This design was run with a modified .lib file in place of the original IHP SG13G2 PDK's. Gate delays, capacitances and power were changed (see the excerpt below), so these are not the results of the original IHP SG13G2. The PDK's .lef, .gds and wire RC files are unchanged.

**src/rtl/pll_phase_pkg.sv**
```systemverilog
// Shared types and defaults for the PLL phase-shift responder.
package pll_phase_pkg;

  typedef enum logic [1:0] {
    ST_IDLE         = 2'd0,
    ST_LATENCY      = 2'd1,
    ST_DONE_LOW     = 2'd2,
    ST_WAIT_RELEASE = 2'd3
  } state_t;

  localparam int STEP_LATENCY_DEF    = 2;
  localparam int DONE_LOW_CYCLES_DEF = 2;
  localparam int PHASE_STEPS_DEF     = 64;

  localparam int PHASE_W = 8;
  // Latency/width counter; wide enough for any sensible latency setting.
  localparam int CNT_W   = 16;

  typedef logic [PHASE_W-1:0] phase_t;

endpackage

```
**src/rtl/pll_phase_shift_responder_if.sv**
```systemverilog
// Phase-shift handshake between a driver (master) and the responder (slave).
// Signal prefixes are relative to the responder.
interface pll_phase_shift_responder_if;
  import pll_phase_pkg::*;

  logic       i_phasestep;
  logic       i_updown;
  logic       i_pll_select;
  logic       o_phasedone;
  phase_t     o_phase;
  logic [7:0] o_step_count;
  logic       o_busy;
  logic       o_protocol_err;

  modport master (
    output i_phasestep, i_updown, i_pll_select,
    input  o_phasedone, o_phase, o_step_count, o_busy, o_protocol_err
  );

  modport slave (
    input  i_phasestep, i_updown, i_pll_select,
    output o_phasedone, o_phase, o_step_count, o_busy, o_protocol_err
  );

endinterface

```
**src/rtl/pll_phase_accumulator.sv**
```systemverilog
// Modulo up/down phase position counter. Compare is done at full 8-bit width
// so a modulus of 256 wraps without overflow.
module pll_phase_accumulator
  import pll_phase_pkg::*;
#(
  parameter int PHASE_STEPS = PHASE_STEPS_DEF
) (
  input  logic   i_clk,
  input  logic   i_rst_n,
  input  logic   i_en,
  input  logic   i_up,
  output phase_t o_phase
);

  localparam phase_t PHASE_MAX = phase_t'(PHASE_STEPS - 1);

  // Advance or retard one step per enable, wrapping at the modulus.
  always_ff @(posedge i_clk) begin
    if (!i_rst_n) begin
      o_phase <= '0;
    end else if (i_en) begin
      if (i_up) begin
        o_phase <= (o_phase == PHASE_MAX) ? '0 : o_phase + 8'd1;
      end else begin
        o_phase <= (o_phase == '0) ? PHASE_MAX : o_phase - 8'd1;
      end
    end
  end

endmodule

```
**src/rtl/pll_phase_shift_responder.sv**
```systemverilog
// Behavioural stand-in for one PLL channel's dynamic phase-shift port.
//
//   state           | meaning
//   ----------------+-----------------------------------------------------
//   ST_IDLE         | waiting for phasestep addressed to this channel
//   ST_LATENCY      | request accepted; first cycle checks minimum hold
//   ST_DONE_LOW     | phasedone driven low for the configured width
//   ST_WAIT_RELEASE | step done; wait for phasestep to drop before rearming
module pll_phase_shift_responder
  import pll_phase_pkg::*;
#(
  parameter int PLL_NUM         = 0,
  parameter int STEP_LATENCY    = STEP_LATENCY_DEF,
  parameter int DONE_LOW_CYCLES = DONE_LOW_CYCLES_DEF,
  parameter int PHASE_STEPS     = PHASE_STEPS_DEF
) (
  input logic                         i_clk,
  input logic                         i_rst_n,
  pll_phase_shift_responder_if.slave  bus
);

  localparam logic [CNT_W-1:0] LAT_LOAD  = CNT_W'(STEP_LATENCY - 1);
  localparam logic [CNT_W-1:0] DONE_LOAD = CNT_W'(DONE_LOW_CYCLES - 1);

  state_t           state;
  logic [CNT_W-1:0] cnt;
  logic             dir_up;
  logic             sel_match;
  logic             step_en;

  assign sel_match = (32'(bus.i_pll_select) == PLL_NUM);

  // The first LATENCY cycle always has cnt == LAT_LOAD != 0 (latency >= 2),
  // so the hold check and the step commit can never coincide.
  assign step_en = (state == ST_LATENCY) && (cnt == '0);

  pll_phase_accumulator #(
    .PHASE_STEPS (PHASE_STEPS)
  ) u_accum (
    .i_clk   (i_clk),
    .i_rst_n (i_rst_n),
    .i_en    (step_en),
    .i_up    (dir_up),
    .o_phase (bus.o_phase)
  );

  // Handshake sequencer with latency/width timer, step counter and error flag.
  always_ff @(posedge i_clk) begin
    if (!i_rst_n) begin
      state              <= ST_IDLE;
      cnt                <= '0;
      dir_up             <= 1'b0;
      bus.o_phasedone    <= 1'b1;
      bus.o_step_count   <= '0;
      bus.o_busy         <= 1'b0;
      bus.o_protocol_err <= 1'b0;
    end else begin
      case (state)
        ST_IDLE: begin
          if (bus.i_phasestep && sel_match) begin
            dir_up     <= bus.i_updown;
            cnt        <= LAT_LOAD;
            state      <= ST_LATENCY;
            bus.o_busy <= 1'b1;
          end
        end
        ST_LATENCY: begin
          if ((cnt == LAT_LOAD) && !bus.i_phasestep) begin
            bus.o_protocol_err <= 1'b1;
            cnt                <= '0;
            state              <= ST_IDLE;
            bus.o_busy         <= 1'b0;
          end else if (cnt == '0) begin
            bus.o_phasedone  <= 1'b0;
            bus.o_step_count <= (bus.o_step_count == 8'hFF) ? 8'hFF
                                                            : bus.o_step_count + 8'd1;
            cnt              <= DONE_LOAD;
            state            <= ST_DONE_LOW;
          end else begin
            cnt <= cnt - 1'b1;
          end
        end
        ST_DONE_LOW: begin
          if (cnt == '0) begin
            bus.o_phasedone <= 1'b1;
            state           <= ST_WAIT_RELEASE;
          end else begin
            cnt <= cnt - 1'b1;
          end
        end
        ST_WAIT_RELEASE: begin
          if (!bus.i_phasestep) begin
            state      <= ST_IDLE;
            bus.o_busy <= 1'b0;
          end
        end
        default: begin
          state      <= ST_IDLE;
          bus.o_busy <= 1'b0;
        end
      endcase
    end
  end

endmodule
```
**src/flat_wrapper.sv**
```systemverilog
// flat-port wrapper written by rule: the top's interface ports become plain ports
module pll_phase_shift_responder_flat import pll_phase_pkg::*;
#(
  parameter int PLL_NUM         = 0,
  parameter int STEP_LATENCY    = STEP_LATENCY_DEF,
  parameter int DONE_LOW_CYCLES = DONE_LOW_CYCLES_DEF,
  parameter int PHASE_STEPS     = PHASE_STEPS_DEF
)
  (i_clk, i_rst_n, bus_i_phasestep, bus_i_updown, bus_i_pll_select, bus_o_phasedone, bus_o_phase, bus_o_step_count, bus_o_busy, bus_o_protocol_err);
  pll_phase_shift_responder_if bus_i ();
  input logic i_clk;
  input logic i_rst_n;
  input wire logic [$bits(bus_i.i_phasestep)-1:0] bus_i_phasestep;
  input wire logic [$bits(bus_i.i_updown)-1:0] bus_i_updown;
  input wire logic [$bits(bus_i.i_pll_select)-1:0] bus_i_pll_select;
  output wire logic [$bits(bus_i.o_phasedone)-1:0] bus_o_phasedone;
  output wire logic [$bits(bus_i.o_phase)-1:0] bus_o_phase;
  output wire logic [$bits(bus_i.o_step_count)-1:0] bus_o_step_count;
  output wire logic [$bits(bus_i.o_busy)-1:0] bus_o_busy;
  output wire logic [$bits(bus_i.o_protocol_err)-1:0] bus_o_protocol_err;
  assign bus_i.i_phasestep = bus_i_phasestep;
  assign bus_i.i_updown = bus_i_updown;
  assign bus_i.i_pll_select = bus_i_pll_select;
  assign bus_o_phasedone = bus_i.o_phasedone;
  assign bus_o_phase = bus_i.o_phase;
  assign bus_o_step_count = bus_i.o_step_count;
  assign bus_o_busy = bus_i.o_busy;
  assign bus_o_protocol_err = bus_i.o_protocol_err;
  pll_phase_shift_responder #(.PLL_NUM(PLL_NUM), .STEP_LATENCY(STEP_LATENCY), .DONE_LOW_CYCLES(DONE_LOW_CYCLES), .PHASE_STEPS(PHASE_STEPS)) u_core (.i_clk(i_clk), .i_rst_n(i_rst_n), .bus(bus_i));
endmodule
```
**config.mk**
```make
export PLATFORM = ihp-sg13g2
export DESIGN_NAME = pll_phase_shift_responder_flat
export DESIGN_NICKNAME = d
export VERILOG_FILES = /design/src/rtl/pll_phase_pkg.sv /design/src/rtl/pll_phase_shift_responder_if.sv /design/src/rtl/pll_phase_accumulator.sv /design/src/rtl/pll_phase_shift_responder.sv /design/src/flat_wrapper.sv
export SDC_FILE = /design/constraint.sdc
export NUM_CORES = 1
export LEC_CHECK = 0
export BUFFER_PORTS_ARGS = -buffer_cell sg13g2_buf_2
export CAP_MARGIN = 10
export CORE_MARGIN = 24
export CORE_UTILIZATION = 37
export DETAILED_ROUTE_END_ITERATION = 10
export LIB_FILES = /design/modified/sg13g2_stdcell_typ_1p20V_25C.lib
export PLACE_DENSITY_LB_ADDON = 0.2
export SLEW_MARGIN = 5
export SYNTH_ARGS = -nofsm -noshare
export SYNTH_HDL_FRONTEND = slang
export SYNTH_SLANG_ARGS = --single-unit
```
**constraint.sdc**
```tcl
create_clock -name i_clk -period 5.8 [get_ports i_clk]
set_clock_uncertainty 0.05 [all_clocks]
set_input_delay 0.87 -clock i_clk [delete_from_list [all_inputs] [get_ports i_clk]]
set_output_delay 0.87 -clock i_clk [all_outputs]
set_load 0.03 [all_outputs]
```
**ihp-sg13g2_excerpts/config.mk**
```make
# Some lines of ihp-sg13g2/config.mk
# The design's config.mk overrides what is set with ?=.
export DONT_USE_CELLS += \
sg13g2_lgcp_1 \
sg13g2_sighold \
sg13g2_slgcp_1 \
sg13g2_dfrbp_2
export MIN_ROUTING_LAYER    ?= Metal2
export MAX_ROUTING_LAYER    ?= Metal5
```
**ihp-sg13g2_excerpts/tech.lef**
```lef
# Some lines of ihp-sg13g2/lef/sg13g2_tech.lef
LAYER Metal2
  TYPE ROUTING ;
  DIRECTION VERTICAL ;
  PITCH 0.48 ;
  WIDTH 0.20 ;
END Metal2
LAYER Metal3
  TYPE ROUTING ;
  DIRECTION HORIZONTAL ;
  PITCH 0.42 ;
  WIDTH 0.20 ;
END Metal3
LAYER Metal4
  TYPE ROUTING ;
  DIRECTION VERTICAL ;
  PITCH 0.48 ;
  WIDTH 0.20 ;
END Metal4
LAYER Metal5
  TYPE ROUTING ;
  DIRECTION HORIZONTAL ;
  PITCH 0.42 ;
  WIDTH 0.20 ;
END Metal5
# Some lines of ihp-sg13g2/lef/sg13g2_stdcell.lef
SITE CoreSite
  CLASS CORE ;
  SIZE 0.48 BY 3.78 ;
END CoreSite
```
**ihp-sg13g2_excerpts/setRC.tcl**
```tcl
# Some lines of ihp-sg13g2/setRC.tcl
# Resistance in kohm and capacitance in pF, per um of wire. Final timing uses extracted values instead.
set_layer_rc -layer Metal2 -resistance 2.53519E-03 -capacitance 1.69121E-04
set_layer_rc -layer Metal3 -resistance 1.54329E-03 -capacitance 1.82832E-04
set_layer_rc -layer Metal4 -resistance 6.31424E-04 -capacitance 1.66454E-04
set_layer_rc -layer Metal5 -resistance 6.84051E-04 -capacitance 8.57431E-05
set_wire_rc -signal -resistance 2.07259E-03 -capacitance 1.73072E-04
set_wire_rc -clock -resistance 2.48603E-03 -capacitance 1.44812E-04
```
**ihp-sg13g2_excerpts/modified/cells.lib**
```liberty
/* modified .lib (not the original values) */
/* Excerpt of the modified library that the flow read. Cells: for some kinds of gate, the type with
   the most total area after synthesis (run 1). Some cells of the worst setup path after synthesis
   (run 1) are included. Delay tables are given for some arcs of that path, cut to the rows and
   columns near its slews and loads. Where several tables fit an arc's edges, the slowest sets its
   delay; tables that set no delay on this path are left out. Further tables are examples, with
   their first few index points only. Other cells, attributes and tables are omitted. */
/* /design/modified/sg13g2_stdcell_typ_1p20V_25C.lib (modified) */
library (sg13g2_stdcell_typ_1p20V_25C) {
  delay_model : table_lookup;
  capacitive_load_unit (1,pf);
  leakage_power_unit : "1pW";
  time_unit : "1ns";
  voltage_unit : "1V";
  nom_voltage : 1.2;
  power_lut_template (POWER_7x7ds1) {
    variable_1 : input_transition_time;
    variable_2 : total_output_net_capacitance;
  }
  lu_table_template (TIMING_DELAY_7x7ds1) {
    variable_1 : input_net_transition;
    variable_2 : total_output_net_capacitance;
  }
  power_lut_template (passive_POWER_7x1ds1) {
    variable_1 : input_transition_time;
  }
  cell (sg13g2_a21o_1) {
    area : 12.7008;
    pin (X) {
      direction : "output";
      function : "((A1*A2)+B1)";
      timing () {
        related_pin : "A1";
        timing_sense : positive_unate;
        timing_type : combinational;
        when : "!B1";
        cell_fall (TIMING_DELAY_7x7ds1) {
          index_1 ("0.0966, 0.174, 0.3294");
          index_2 ("0.001, 0.0234");
          values ( \
            "0.136544, 0.208578", \
            "0.159043, 0.233051", \
            "0.191804, 0.269909" \
          );
        }
      }
    }
    pin (A1) {
      direction : "input";
      capacitance : 0.00236429;
    }
    pin (A2) {
      direction : "input";
      capacitance : 0.00244239;
    }
    pin (B1) {
      direction : "input";
      capacitance : 0.00228952;
    }
  }
  cell (sg13g2_a21oi_1) {
    area : 9.072;
    cell_leakage_power : 53.8042;
    pin (Y) {
      direction : "output";
      function : "!((A1*A2)+B1)";
      internal_power () {
        related_pin : "B1";
        rise_power (POWER_7x7ds1) {
          index_1 ("0.0186, 0.0966");
          index_2 ("0.001, 0.0234, 0.039");
          values ( \
            "0.00271188, 0.00325296, 0.00320304", \
            "0.00264, 0.00295201, 0.00301009" \
          );
        }
      }
    }
    pin (A1) {
      direction : "input";
      capacitance : 0.00262211;
    }
    pin (A2) {
      direction : "input";
      capacitance : 0.00265306;
    }
    pin (B1) {
      direction : "input";
      capacitance : 0.00250411;
    }
  }
  cell (sg13g2_and3_1) {
    area : 12.7008;
    cell_leakage_power : 99.7302;
    pin (X) {
      direction : "output";
      function : "(A*B*C)";
      timing () {
        related_pin : "A";
        timing_sense : positive_unate;
        timing_type : combinational;
        cell_rise (TIMING_DELAY_7x7ds1) {
          index_1 ("0.0186, 0.0966");
          index_2 ("0.001, 0.0234");
          values ( \
            "0.155528, 0.286329", \
            "0.210541, 0.342225" \
          );
        }
      }
    }
    pin (A) {
      direction : "input";
      capacitance : 0.00235822;
    }
    pin (B) {
      direction : "input";
      capacitance : 0.0023384;
    }
    pin (C) {
      direction : "input";
      capacitance : 0.00234591;
    }
  }
  cell (sg13g2_buf_1) {
    area : 7.2576;
    cell_leakage_power : 54.0553;
    pin (X) {
      direction : "output";
      function : "A";
      timing () {
        related_pin : "A";
        timing_sense : positive_unate;
        timing_type : combinational;
        cell_fall (TIMING_DELAY_7x7ds1) {
          index_1 ("0.0186, 0.0966");
          index_2 ("0.0234, 0.039");
          values ( \
            "0.16831, 0.222727", \
            "0.221732, 0.276253" \
          );
        }
      }
    }
    pin (A) {
      direction : "input";
      capacitance : 0.0024671;
    }
  }
  cell (sg13g2_dfrbpq_1) {
    area : 48.9888;
    cell_leakage_power : 393.097;
    pin (Q) {
      direction : "output";
      function : "IQ";
      timing () {
        related_pin : "CLK";
        timing_sense : non_unate;
        timing_type : rising_edge;
        cell_rise (TIMING_DELAY_7x7ds1) {
          index_1 ("0.0186, 0.0966, 0.174");
          index_2 ("0.001, 0.0234, 0.039");
          values ( \
            "0.182885, 0.259221, 0.3099", \
            "0.226843, 0.303851, 0.354667", \
            "0.256876, 0.333742, 0.384545" \
          );
        }
      }
    }
    pin (CLK) {
      direction : "input";
      capacitance : 0.0026312;
      internal_power () {
        rise_power (passive_POWER_7x1ds1) {
          index_1 ("0.0186, 0.0966");
          values ( \
            "0.013919, 0.0134322" \
          );
        }
      }
    }
    pin (D) {
      direction : "input";
      capacitance : 0.00134864;
    }
    pin (RESET_B) {
      direction : "input";
      capacitance : 0.00483233;
    }
    ff (IQ,IQN) {
      clear : "RESET_B'";
      clocked_on : "CLK";
      next_state : "D";
    }
  }
  cell (sg13g2_inv_1) {
    area : 5.4432;
    cell_leakage_power : 29.6115;
    pin (Y) {
      direction : "output";
      function : "!(A)";
      timing () {
        related_pin : "A";
        timing_sense : negative_unate;
        timing_type : combinational;
        cell_rise (TIMING_DELAY_7x7ds1) {
          index_1 ("0.0186, 0.0966, 0.174");
          index_2 ("0.001, 0.0234, 0.039");
          values ( \
            "0.0380447, 0.157059, 0.237053", \
            "0.0736918, 0.235651, 0.318833", \
            "0.0914997, 0.297906, 0.390788" \
          );
        }
      }
    }
    pin (A) {
      direction : "input";
      capacitance : 0.0028101;
    }
  }
  cell (sg13g2_mux2_1) {
    area : 18.144;
    cell_leakage_power : 145.34;
    pin (X) {
      direction : "output";
      function : "(!S*A0)+(S*A1)";
      timing () {
        related_pin : "A0";
        timing_sense : positive_unate;
        timing_type : combinational;
        cell_rise (TIMING_DELAY_7x7ds1) {
          index_1 ("0.0186, 0.0966");
          index_2 ("0.001, 0.0234");
          values ( \
            "0.143083, 0.270982", \
            "0.207401, 0.335903" \
          );
        }
      }
    }
    pin (A0) {
      direction : "input";
      capacitance : 0.00280836;
    }
    pin (A1) {
      direction : "input";
      capacitance : 0.00291346;
    }
    pin (S) {
      direction : "input";
      capacitance : 0.00510081;
    }
  }
  cell (sg13g2_nand2_1) {
    area : 7.2576;
    cell_leakage_power : 37.373;
    pin (Y) {
      direction : "output";
      function : "!(A*B)";
    }
    pin (A) {
      direction : "input";
      capacitance : 0.00242418;
    }
    pin (B) {
      direction : "input";
      capacitance : 0.00250162;
    }
  }
  cell (sg13g2_nand2b_1) {
    area : 9.072;
    pin (Y) {
      direction : "output";
      function : "!(!A_N*B)";
      timing () {
        related_pin : "A_N";
        timing_sense : positive_unate;
        timing_type : combinational;
        cell_fall (TIMING_DELAY_7x7ds1) {
          index_1 ("0.0186, 0.0966, 0.174");
          index_2 ("0.001, 0.0234");
          values ( \
            "0.11653, 0.295156", \
            "0.176436, 0.356166", \
            "0.213602, 0.393885" \
          );
        }
      }
    }
    pin (A_N) {
      direction : "input";
      capacitance : 0.00188343;
    }
    pin (B) {
      direction : "input";
      capacitance : 0.00254131;
    }
  }
  cell (sg13g2_nor2_1) {
    area : 7.2576;
    cell_leakage_power : 30.6817;
    pin (Y) {
      direction : "output";
      function : "!(A+B)";
      timing () {
        related_pin : "A";
        timing_sense : negative_unate;
        timing_type : combinational;
        cell_rise (TIMING_DELAY_7x7ds1) {
          index_1 ("0.0186, 0.0966");
          index_2 ("0.001, 0.0234");
          values ( \
            "0.0864127, 0.356209", \
            "0.135158, 0.420322" \
          );
        }
      }
      internal_power () {
        related_pin : "B";
        rise_power (POWER_7x7ds1) {
          index_1 ("0.0186, 0.0966, 0.174");
          index_2 ("0.001, 0.0234, 0.039");
          values ( \
            "0.00287702, 0.00341514, 0.00341837", \
            "0.00276958, 0.0030889, 0.00313465", \
            "0.00296805, 0.00306041, 0.00308493" \
          );
        }
      }
    }
    pin (A) {
      direction : "input";
      capacitance : 0.00310149;
    }
    pin (B) {
      direction : "input";
      capacitance : 0.00297744;
    }
  }
  cell (sg13g2_o21ai_1) {
    area : 9.072;
    cell_leakage_power : 83.5824;
    pin (Y) {
      direction : "output";
      function : "!((A1+A2)*B1)";
      timing () {
        related_pin : "A1";
        timing_sense : negative_unate;
        timing_type : combinational;
        cell_rise (TIMING_DELAY_7x7ds1) {
          index_1 ("0.0186, 0.0966, 0.174");
          index_2 ("0.001, 0.0234, 0.039");
          values ( \
            "0.082215, 0.275061, 0.40711", \
            "0.117278, 0.314919, 0.447317", \
            "0.140077, 0.349031, 0.481913" \
          );
        }
      }
    }
    pin (A1) {
      direction : "input";
      capacitance : 0.00397843;
    }
    pin (A2) {
      direction : "input";
      capacitance : 0.00394191;
    }
    pin (B1) {
      direction : "input";
      capacitance : 0.00378736;
    }
  }
  cell (sg13g2_or3_1) {
    area : 12.7008;
    pin (X) {
      direction : "output";
      function : "(A+B+C)";
      timing () {
        related_pin : "B";
        timing_sense : positive_unate;
        timing_type : combinational;
        cell_fall (TIMING_DELAY_7x7ds1) {
          index_1 ("0.0966, 0.174, 0.3294");
          index_2 ("0.001, 0.0234");
          values ( \
            "0.268788, 0.398226", \
            "0.304731, 0.43689", \
            "0.359731, 0.497613" \
          );
        }
      }
    }
    pin (A) {
      direction : "input";
      capacitance : 0.00264611;
    }
    pin (B) {
      direction : "input";
      capacitance : 0.00257818;
    }
    pin (C) {
      direction : "input";
      capacitance : 0.00245114;
    }
  }
  cell (sg13g2_or4_1) {
    area : 14.5152;
    cell_leakage_power : 86.8763;
    pin (X) {
      direction : "output";
      function : "(A+B+C+D)";
    }
    pin (A) {
      direction : "input";
      capacitance : 0.00263961;
    }
    pin (B) {
      direction : "input";
      capacitance : 0.00254709;
    }
    pin (C) {
      direction : "input";
      capacitance : 0.00251368;
    }
    pin (D) {
      direction : "input";
      capacitance : 0.00242994;
    }
  }
  cell (sg13g2_tiehi) {
    area : 7.2576;
    cell_leakage_power : 35.4203;
    pin (L_HI) {
      direction : "output";
      function : "1";
    }
  }
  cell (sg13g2_xnor2_1) {
    area : 14.5152;
    cell_leakage_power : 93.4882;
    pin (Y) {
      direction : "output";
      function : "!(A^B)";
      timing () {
        related_pin : "A";
        timing_sense : non_unate;
        timing_type : combinational;
        cell_rise (TIMING_DELAY_7x7ds1) {
          index_1 ("0.0186, 0.0966, 0.174");
          index_2 ("0.001, 0.0234, 0.039");
          values ( \
            "0.0707149, 0.24234, 0.359251", \
            "0.106519, 0.284158, 0.401543", \
            "0.128761, 0.320277, 0.438676" \
          );
        }
      }
    }
    pin (A) {
      direction : "input";
      capacitance : 0.00612775;
    }
    pin (B) {
      direction : "input";
      capacitance : 0.00554626;
    }
  }
}
```
(results with the modified .lib)
; Cells and area after synthesis (run 1), for the excerpt's cell types
[synth_cells_by_type]
columns = cell_type, n, area_um2
row1 = dfrbpq_1, 38, 1861.6
row2 = a21oi_1, 26, 235.9
row3 = nor2_1, 23, 166.9
row4 = or4_1, 9, 130.6
row5 = o21ai_1, 14, 127.0
row6 = xnor2_1, 8, 116.1
row7 = nand2_1, 15, 108.9
row8 = and3_1, 7, 88.9
row9 = mux2_1, 4, 72.6
row10 = nand2b_1, 7, 63.5
row11 = or3_1, 4, 50.8
row12 = a21o_1, 3, 38.1
row13 = buf_1, 5, 36.3
row14 = inv_1, 6, 32.7
row15 = tiehi, 1, 7.3
row16 = other types (18), 85, 947.0
row17 = all cells, 255, 4084.1

; Slew, load and delay along the worst setup path after synthesis (run 1)
; Ideal clock, no wire load.
[synth_launch]
kind = input port to flip-flop
input_arrival_ns = 0.8700
[synth_arcs]
columns = cell_type, pins, edges, input_slew_ns, load_cap_pF, cell_delay_ns
row1 = nand2b_1, A_N -> Y, fall -> fall, 0.0000, 0.0076, 0.1546
row2 = a21o_1, A1 -> X, fall -> fall, 0.1074, 0.0024, 0.1443
row3 = buf_1, A -> X, fall -> fall, 0.0304, 0.0250, 0.1820
row4 = or4_1, D -> X, fall -> fall, 0.1321, 0.0112, 0.3737
row5 = or3_1, B -> X, fall -> fall, 0.1183, 0.0026, 0.2884
row6 = a21oi_1, A1 -> Y, fall -> rise, 0.0586, 0.0013, 0.0696
[synth_path_end]
arrival_time_ns = 2.0826
t_required_ns = 5.6008
setup_slack_ns = 3.5182

(results with the modified .lib)
==> results.txt, run 1 <==
Die Area -> 23,400 µm²
Total CTS buffers -> 9
Initial Util -> 38.2%
Reg2Reg Depth -> 6
Power Total -> 1.18 mW
Leak -> 235 nW
Crit path launch type -> flip-flop
Cts repair resizes -> 0
Post-synthesis sequential area ratio -> 45.6%
Core ar. -> 10,700 µm²
Reg2Reg Launch Point -> u_core.cnt[8]
Least-Margin Pin Slew -> 0.625 ns
Slew Limit Headroom -> 75.1%
Largest net degree at the start of global routing -> 9
Pwr dens -> 251 nW/µm²
Row count -> 27
Die span in x -> 153 µm
Antenna violation net count after detailed routing -> 0
Tap cells -> 0
Port bufs -> 23
Vias per cell -> 6.02
TritonCTS clock tree -> done
Pins Over Slew Limit -> 0
Root buffer cell -> buf_4
Nets -> 334
Critical Path Sink Type -> flip-flop
Detailed-route DRC error count -> 0
DR vias -> 1,979
Req. time, crit path -> 6.02 ns
Peak supply drop -> 3.57 mV
Die height -> 153 µm
1st-iter DRT viols -> 107
Post-route insts no fill -> 329
Clock Sinks -> 38
Remaining global-route overflow -> 0
Vias in the first global route -> 1,971
Routability Congestion -> 0.487
Setup TNS -> 0 ns
Layer with the highest usage -> Metal2
Syn Inst Count -> 255
Routed WL -> 7340 µm
Antenna violations before repair -> 0
Synth cell types -> 33
Num ports -> 24
P&R area growth vs syn -> 15.2%
Worst hold endpoint -> u_core.bus.o_phasedone
Drt pass-1 iters -> 4
Design Area, Final -> 4710 µm²
Skew-Pair Late Insertion Delay -> 0.40 ns
Kind of critical path -> flip-flop to flip-flop
Max-fanout violation count -> 0
Buffers and inverters on the worst path -> 1
Post-DR wirelength/cell -> 22.3 µm
Clock Pin Slew Worst Setup and Hold Paths -> 0.07 ns
Peak Freq -> 348 MHz
Fin. Hold Viols -> 0
Setup Buffers After CTS -> 0
Hold Path Depth -> 2
Hold Path Class -> flip-flop to flip-flop
Max FO, Critical Path -> 8
Critical-path cell list -> nor4_2 -> nand3_1 -> buf_1 -> nor3_1 -> mux2_1 -> and2_1
Unrepaired setup endpoints after global routing -> no
Average size of a mapped cell -> 16.0 µm²
Final Util -> 44.1%
Arr. time, crit path -> 3.09 ns
H-tree Lvls -> 3
First-pass GRT wire length -> 11,900 µm
Area after DPL -> 4570 µm²
Hold slack final -> 0.359 ns
Synth Cell Area -> 4080 µm²
Setup ws final -> 2.92 ns
Placed instance count -> 318
Outcome -> completed
Synth warnings -> 1
CTS Hold Bufs -> 0
Final Cycle Share -> 49.6%
CP max stage delay -> 0.57 ns
HPWL after DPL -> 5620 µm
Metal4 Resource Use GR -> 0%
Reg2Reg Capture Point -> u_core.u_accum.o_phase[6]
Worst min-delay path startpoint -> u_core.bus.o_phasedone
CP top delay family -> simple AND/OR/NAND/NOR gates
R2R setup slack -> 2.92 ns
Crit path time final -> 2.88 ns
Metal3 usage -> 7.39%
Yosys reg bits -> 38
Metal2 Usage GRT -> 10.8%
Max clock buf depth -> 2
Pre-CTS setup slack -> 2.99 ns
Total track usage -> 4.46%
Final Setup Violations -> 0
Maxcap violations -> 0
Proportion of layout cells with a drive suffix above 1 -> 12.5%
Slowest CP cell -> nand3_1
Final antenna diode count -> 0
==> registers in the layout, summed over array words and instances, names as in the netlist <==
| name | count |
|---|---|
| u_core.dir_up | 1 |
| u_core.cnt | 16 |
| u_core.state | 2 |
| u_core.u_accum.o_phase | 8 |
| u_core.bus.o_phasedone | 1 |
| u_core.bus.o_step_count | 8 |
| u_core.bus.o_busy | 1 |
| u_core.bus.o_protocol_err | 1 |
==> per-layer routing <==
metal	wire (µm)	vias up
Metal4	141	0
Metal5	0	-
Metal1	-	1058
Metal3	3390	34
Metal2	3810	887
==> where the power goes <==
part / switching (mW) / internal [mW]
Clock: 0.0605 / 0.0510
Combinational: 0.266 / 0.194
Sequential: 0.0540 / 0.558
Total: 0.380 / 0.803
==> layout by cell type, fill, tap and decap left out, types with 5 or more instances in the layout <==
cell type	instances
buf_1	12
a21oi_1	26
inv_1	8
and2_1	8
buf_4	9
nand3_1	8
nor4_2	5
nand4_1	5
xnor2_1	8
nor2b_1	6
nor2_1	23
nor4_1	8
and3_1	7
buf_2	23
tiehi	38
nor3_1	17
nand2_1	15
or4_1	9
o21ai_1	14
nand2b_1	7
dfrbpq_1	38
or2_1	8
==> layout make-up <==
class / instances / area (µm²)
multi-input cells: 201 / 2100
tie cells: 38 / 276
clock buffers: 9 / 131
fillers: 675 / 5970
flip-flops and latches: 38 / 1860
inverters: 6 / 32.7
clock inverters: 2 / 10.9
repair buffers: 35 / 296
==> synth_stat cells (all sizes together) <==
library cell	instances	area share (%)
nand3b	2	0.62
mux2	4	1.8
or4	10	3.6
nand2	16	2.9
nand3	8	1.8
nor2	23	4.1
nand2b	7	1.6
or3	4	1.2
dfrbpq	38	46
a21o	3	0.93
nor4	13	4.8
tiehi	1	0.18
and4	3	1.1
inv	6	0.80
and2	8	1.8
nor3	19	4.6
xnor2	8	2.8
buf	9	2.0
and3	7	2.2
a221oi	1	0.36
o21ai	14	3.1
or2	8	1.8
a22oi	2	0.53
nand4	5	1.3
xor2	4	1.4
nor2b	6	1.3
a21oi	26	5.8
==> worst register-to-register path: stages (launching register included) <==
cell and delay [ns]:
dfrbpq_1 0.28, nor4_2 0.54, nand3_1 0.57, buf_1 0.37, nor3_1 0.38, mux2_1 0.42
and2_1 0.15
==> worst max path at each step <==
stage                     startpoint                         end  depth (start not counted)
detailed placement     u_core.cnt[2]               u_core.cnt[1]                          6
floorplan           bus_i_pll_select               u_core.cnt[6]                          6
CTS                    u_core.cnt[3]               u_core.cnt[1]                          6
global placement       u_core.cnt[2]               u_core.cnt[1]                          6
global route           u_core.cnt[8]  u_core.bus.o_step_count[2]                          5
finish                 u_core.cnt[8]   u_core.u_accum.o_phase[6]                          6
==> logic make-up (layout without fill, tap and decap cells) <==
| family | after synthesis | in the layout | share of synthesized area, % |
|---|---|---|---|
| other | 1 | 38 | 0.178 |
| buffers and inverters | 15 | 52 | 2.84 |
| DFF | 38 | 38 | 45.6 |
| xor gates and xnor gates | 12 | 12 | 4.26 |
| AOI/OAI and AO/OA | 46 | 46 | 10.7 |
| and+or+nand+nor | 139 | 139 | 34.7 |
| muxes | 4 | 4 | 1.78 |
Note: power is estimated with default switching activity, not from simulation.
==> inputs of run 2 (changes only) <==
clock period = 2.97 ns   (was 5.8 ns; I/O delays follow)
(results with the modified .lib)
==> run 2 against run 1 <==
Register-to-register slack worse by 2.5 ns. Highest routed layer unchanged. Cell area up 0.81%. Clock power up 98%. Global-route usage up 0.067 points. First-iteration DRC count up 22%. Sequential cell count unchanged. Routed wire length up 0.82%. Critical path type unchanged. Die area unchanged. Worst hold slack worse by 0.099 ns. Sequential share of layout area down 0.32 points. Non-clock buffer count up 4.
==> results.txt, run 2 (synthesized netlist as in run 1, its figures left out) <==
Die Area -> 23,400 µm²
Register Area -> 1860 µm²
TritonCTS clock tree -> done
Largest registers -> u_core.cnt: 16 flops, u_core.bus.o_step_count: 8 flops, u_core.u_accum.o_phase: 8 flops
DR vias -> 1,968
Routability Congestion -> 0.481
Pwr dens -> 493 nW/µm²
Max FO, Critical Path -> 8
Biggest register -> u_core.cnt
Largest net degree at the start of global routing -> 9
Hold Path Class -> input pin to flip-flop
Reg2Reg Capture Point -> u_core.u_accum.o_phase[6]
Setup TNS -> 0 ns
Pins Over Slew Limit -> 0
HPWL after DPL -> 5640 µm
Port bufs -> 23
Leak -> 232 nW
Final antenna diode count -> 0
Slew Limit Headroom -> 78.2%
Nets -> 338
H-tree Lvls -> 3
Antenna violation net count after detailed routing -> 0
Fillers -> 679
Tap cells -> 0
Max reg flops -> 16
Crit path launch type -> flip-flop
Total CTS buffers -> 9
Fin. Hold Viols -> 0
Die span in x -> 153 µm
Core ar. -> 10,700 µm²
Cts repair resizes -> 0
Vias in the first global route -> 2,018
Initial Util -> 38.2%
Critical Path Sink Type -> flip-flop
Peak Freq -> 388 MHz
P&R area growth vs syn -> 16.2%
Setup Buffers After CTS -> 0
Max-fanout violation count -> 0
Clock Pin Slew Worst Setup and Hold Paths -> 0.07 ns
Launch point of the worst path -> u_core.cnt[2]
Die height -> 153 µm
Unrepaired setup endpoints after global routing -> no
Post-DR wirelength/cell -> 22.2 µm
Outcome -> completed
Req. time, crit path -> 3.19 ns
Detailed-route DRC error count -> 0
Commonest cells after routing, fill and taps aside -> dfrbpq_1, tiehi, a21oi_1
Max clock buf depth -> 2
Clock Sinks -> 38
Antenna violations before repair -> 0
Proportion of layout cells with a drive suffix above 1 -> 12.9%
Vias per cell -> 5.91
Peak supply drop -> 5.74 mV
Final Setup Violations -> 0
Final Cycle Share -> 86.8%
Least-Margin Pin Slew -> 0.547 ns
Skew-Pair Late Insertion Delay -> 0.40 ns
Routed WL -> 7400 µm
Maxcap violations -> 0
Final Util -> 44.4%
Reg2Reg Depth -> 6
Arr. time, crit path -> 2.80 ns
Root buffer cell -> buf_4
Reg2Reg Launch Point -> u_core.cnt[2]
Drt pass-1 iters -> 4
1st-iter DRT viols -> 131
Row count -> 27
Kind of critical path -> flip-flop to flip-flop
Critical Path End -> u_core.u_accum.o_phase[6]
First-pass GRT wire length -> 12,100 µm
Remaining global-route overflow -> 0
Num ports -> 24
CTS Hold Bufs -> 0
Crit path time final -> 2.58 ns
Multi-input gate area -> 2100 µm²
Total track usage -> 4.53%
R2R setup slack -> 0.39 ns
[run 2: cell types whose count changed in the layout (fill, tap and decap cells not counted), sizes merged]
cell,previous run,this run
buf,44,48
[run 2: worst min-delay path by stage]
stage                     slack [ns]  depth (start not counted)                     end              startpoint
after global routing            0.24                          3           u_core.dir_up            bus_i_updown
after CTS                       0.25                          3           u_core.dir_up            bus_i_updown
after detailed placement        0.33                          2  u_core.bus.o_phasedone  u_core.bus.o_phasedone
after global placement          0.33                          2  u_core.bus.o_phasedone  u_core.bus.o_phasedone
final                           0.26                          3           u_core.dir_up            bus_i_updown
after floorplan                 0.33                          2           u_core.cnt[4]           u_core.cnt[4]
[run 2: through the flow]
stage	setup slack, ns	cell area [µm²]	total power, mW	hold slack (ns)	cells
CTS	0.236	4730	2.35	0.248	331
global placement	0.393	4590	2.12	0.335	320
finish	0.392	4740	2.34	0.260	333
floorplan	0.702	4350	1.90	0.327	292
detailed placement	0.273	4590	2.13	0.330	320
global route	0.0575	4740	2.50	0.243	333
[run 2: power breakdown]
group          switching [mW]  internal [mW]  total [mW]
Combinational           0.524          0.400       0.924
Clock                   0.122         0.0996       0.222
Sequential              0.103           1.09        1.19
Total                   0.750           1.59        2.34
[run 2: area by class of cell]
class	instances	area share (%)
multi-input combinational	201	44.2
clock inverter	2	0.229
clock buffer	9	2.75
sequential	38	39.2
timing repair buffer	39	7.04
inverter	6	0.688
tie	38	5.81
[run 2: critical path: stages (launching register included)]
cell and delay [ns]:
dfrbpq_1 0.28, nor4_2 0.41, nand3_1 0.54, buf_4 0.32, nor3_1 0.30, mux2_1 0.41, and2_1 0.15
[run 2: routing by layer]
metal | wire length (µm) | GRT usage (%) | part of all wire, %
Metal3 | 3420 | 7.37 | 46
Metal2 | 3920 | 11.1 | 53
Metal4 | 68 | 0 | 0.92
Metal5 | 0 | 0 | 0
==> inputs of run 3 (changes only) <==
--- a/config.mk
+++ b/config.mk
@@ -10,4 +10,5 @@
 export CORE_MARGIN = 24
 export CORE_UTILIZATION = 37
+export CTS_BUF_LIST = sg13g2_buf_4
 export DETAILED_ROUTE_END_ITERATION = 10
 export LIB_FILES = /design/modified/sg13g2_stdcell_typ_1p20V_25C.lib
==> constraint.sdc (replaced) <==
create_clock -name i_clk -period 2.97 [get_ports i_clk]
set_clock_uncertainty 0.05 [all_clocks]
set_input_delay 0.297 -clock i_clk [delete_from_list [all_inputs] [get_ports i_clk]]
set_output_delay 0.297 -clock i_clk [all_outputs]
set_load 0.03 [all_outputs]
(results with the modified .lib)
==> run 3 against run 2 <==
Global-route usage barely moved. Routed wire length about the same. Critical path depth shrank 1. Clock power is essentially flat. Sequential cell count is the same. Critical endpoint is now u_core.bus.o_step_count[2]. Die area is the same. Power decreased by 0.23%. Largest cell class unchanged. Worst setup slack worse by 0.10 ns. Non-clock buffer count is 1 lower.
==> results.txt, run 3 (synthesized netlist as in run 1, its figures left out) <==
DR vias -> 1,929
Total track usage -> 4.55%
Vias per cell -> 5.81
CP max stage delay -> 0.66 ns
HPWL after DPL -> 5630 µm
TritonCTS clock tree -> done
Die height -> 153 µm
Setup TNS -> 0 ns
First-pass GRT wire length -> 12,300 µm
Fillers -> 676
Maxcap violations -> 0
Drt pass-1 iters -> 4
H-tree Lvls -> 3
Remaining global-route overflow -> 0
Unrepaired setup endpoints after global routing -> no
Cts repair resizes -> 0
Die Area -> 23,400 µm²
Row count -> 27
Slowest CP cell -> nor3_2
Routed WL -> 7400 µm
Critical Path Sink Type -> flip-flop
Least-Margin Pin Slew -> 0.575 ns
Tap cells -> 0
CTS Hold Bufs -> 0
Setup ws final -> 0.288 ns
Setup Buffers After CTS -> 0
P&R area growth vs syn -> 15.9%
Crit path time final -> 2.68 ns
Pre-CTS setup slack -> 0.360 ns
Vias in the first global route -> 2,088
Max clock buf depth -> 2
Port bufs -> 23
Commonest cells after routing, fill and taps aside -> dfrbpq_1, tiehi, a21oi_1
Total CTS buffers -> 9
Detailed-route DRC error count -> 0
Largest registers -> u_core.cnt: 16 flops, u_core.bus.o_step_count: 8 flops, u_core.u_accum.o_phase: 8 flops
Proportion of layout cells with a drive suffix above 1 -> 12.7%
Pwr dens -> 493 nW/µm²
Initial Util -> 38.2%
Clock Pin Slew Worst Setup and Hold Paths -> 0.07 ns
Nets -> 337
Final antenna diode count -> 0
Antenna violations before repair -> 0
Hold slack final -> 0.104 ns
Final Cycle Share -> 90.3%
Antenna violation net count after detailed routing -> 0
Root buffer cell -> buf_4
Max-fanout violation count -> 0
Arr. time, crit path -> 2.86 ns
Fin. Hold Viols -> 0
Num ports -> 24
Critical-path cell list -> nor4_2 -> nand3_1 -> nor3_2 -> and4_1 -> nor3_1
Peak supply drop -> 2.82 mV
Peak Freq -> 373 MHz
Clock Sinks -> 38
Post-DR wirelength/cell -> 22.3 µm
Leak -> 233 nW
Final Setup Violations -> 0
Die span in x -> 153 µm
Crit path launch type -> flip-flop
1st-iter DRT viols -> 109
Largest net degree at the start of global routing -> 9
Req. time, crit path -> 3.15 ns
Pins Over Slew Limit -> 0
Routability Congestion -> 0.480
Kind of critical path -> flip-flop to flip-flop
Outcome -> completed
Skew-Pair Late Insertion Delay -> 0.40 ns
Biggest register -> u_core.cnt
Max reg flops -> 16
Slew Limit Headroom -> 77.1%
Hold Path Class -> input pin to flip-flop
Core ar. -> 10,700 µm²
Max FO, Critical Path -> 8
==> run 3: worst paths after layout <==
check                              from                          to  slack (ns)  cells past startpoint
max                       u_core.cnt[0]  u_core.bus.o_step_count[2]        0.29                      5
min                        bus_i_updown               u_core.dir_up        0.10                      3
max reg2reg               u_core.cnt[0]  u_core.bus.o_step_count[2]        0.29                      5
min reg2reg  u_core.bus.o_step_count[7]  u_core.bus.o_step_count[7]        0.36                      2
==> run 3: routing by layer <==
| layer | track usage (%) | routed length (µm) |
|---|---|---|
| Metal2 | 11.0 | 3860 |
| Metal3 | 7.55 | 3420 |
| Metal4 | 0.0386 | 117 |
| Metal5 | 0 | 0 |
==> run 3: power breakdown <==
group	switching [mW]	internal, mW
sequential	0.102	1.09
combinational	0.518	0.400
clock	0.124	0.0997
total	0.745	1.59
==> run 3: per-stage QoR <==
step / area, µm² / instances / util, % / total power, mW
final: 4740 / 332 / 44.3 / 2.33
after floorplan: 4350 / 292 / - / 1.90
after CTS: 4740 / 332 / 44.3 / 2.35
after global placement: 4590 / 321 / 43.0 / 2.12
after global routing: 4740 / 332 / 44.3 / 2.50
after detailed placement: 4590 / 321 / 43.0 / 2.13
==> run 3: critical path, delay by kind of cell (launching register included) <==
kind | cells | cell delay, ns
simple gates | 5 | 2.18
flops | 1 | 0.28
==> run 3: final cells by class <==
class / instances / area, µm² / share of cell area (%)
Clock inverter: 2 / 10.9 / 0.230
Multi-Input combinational cell: 201 / 2100 / 44.3
Clock buffer: 9 / 131 / 2.76
Tie cell: 38 / 276 / 5.82
Timing Repair Buffer: 38 / 325 / 6.86
Inverter: 6 / 32.7 / 0.690
Sequential cell: 38 / 1860 / 39.3
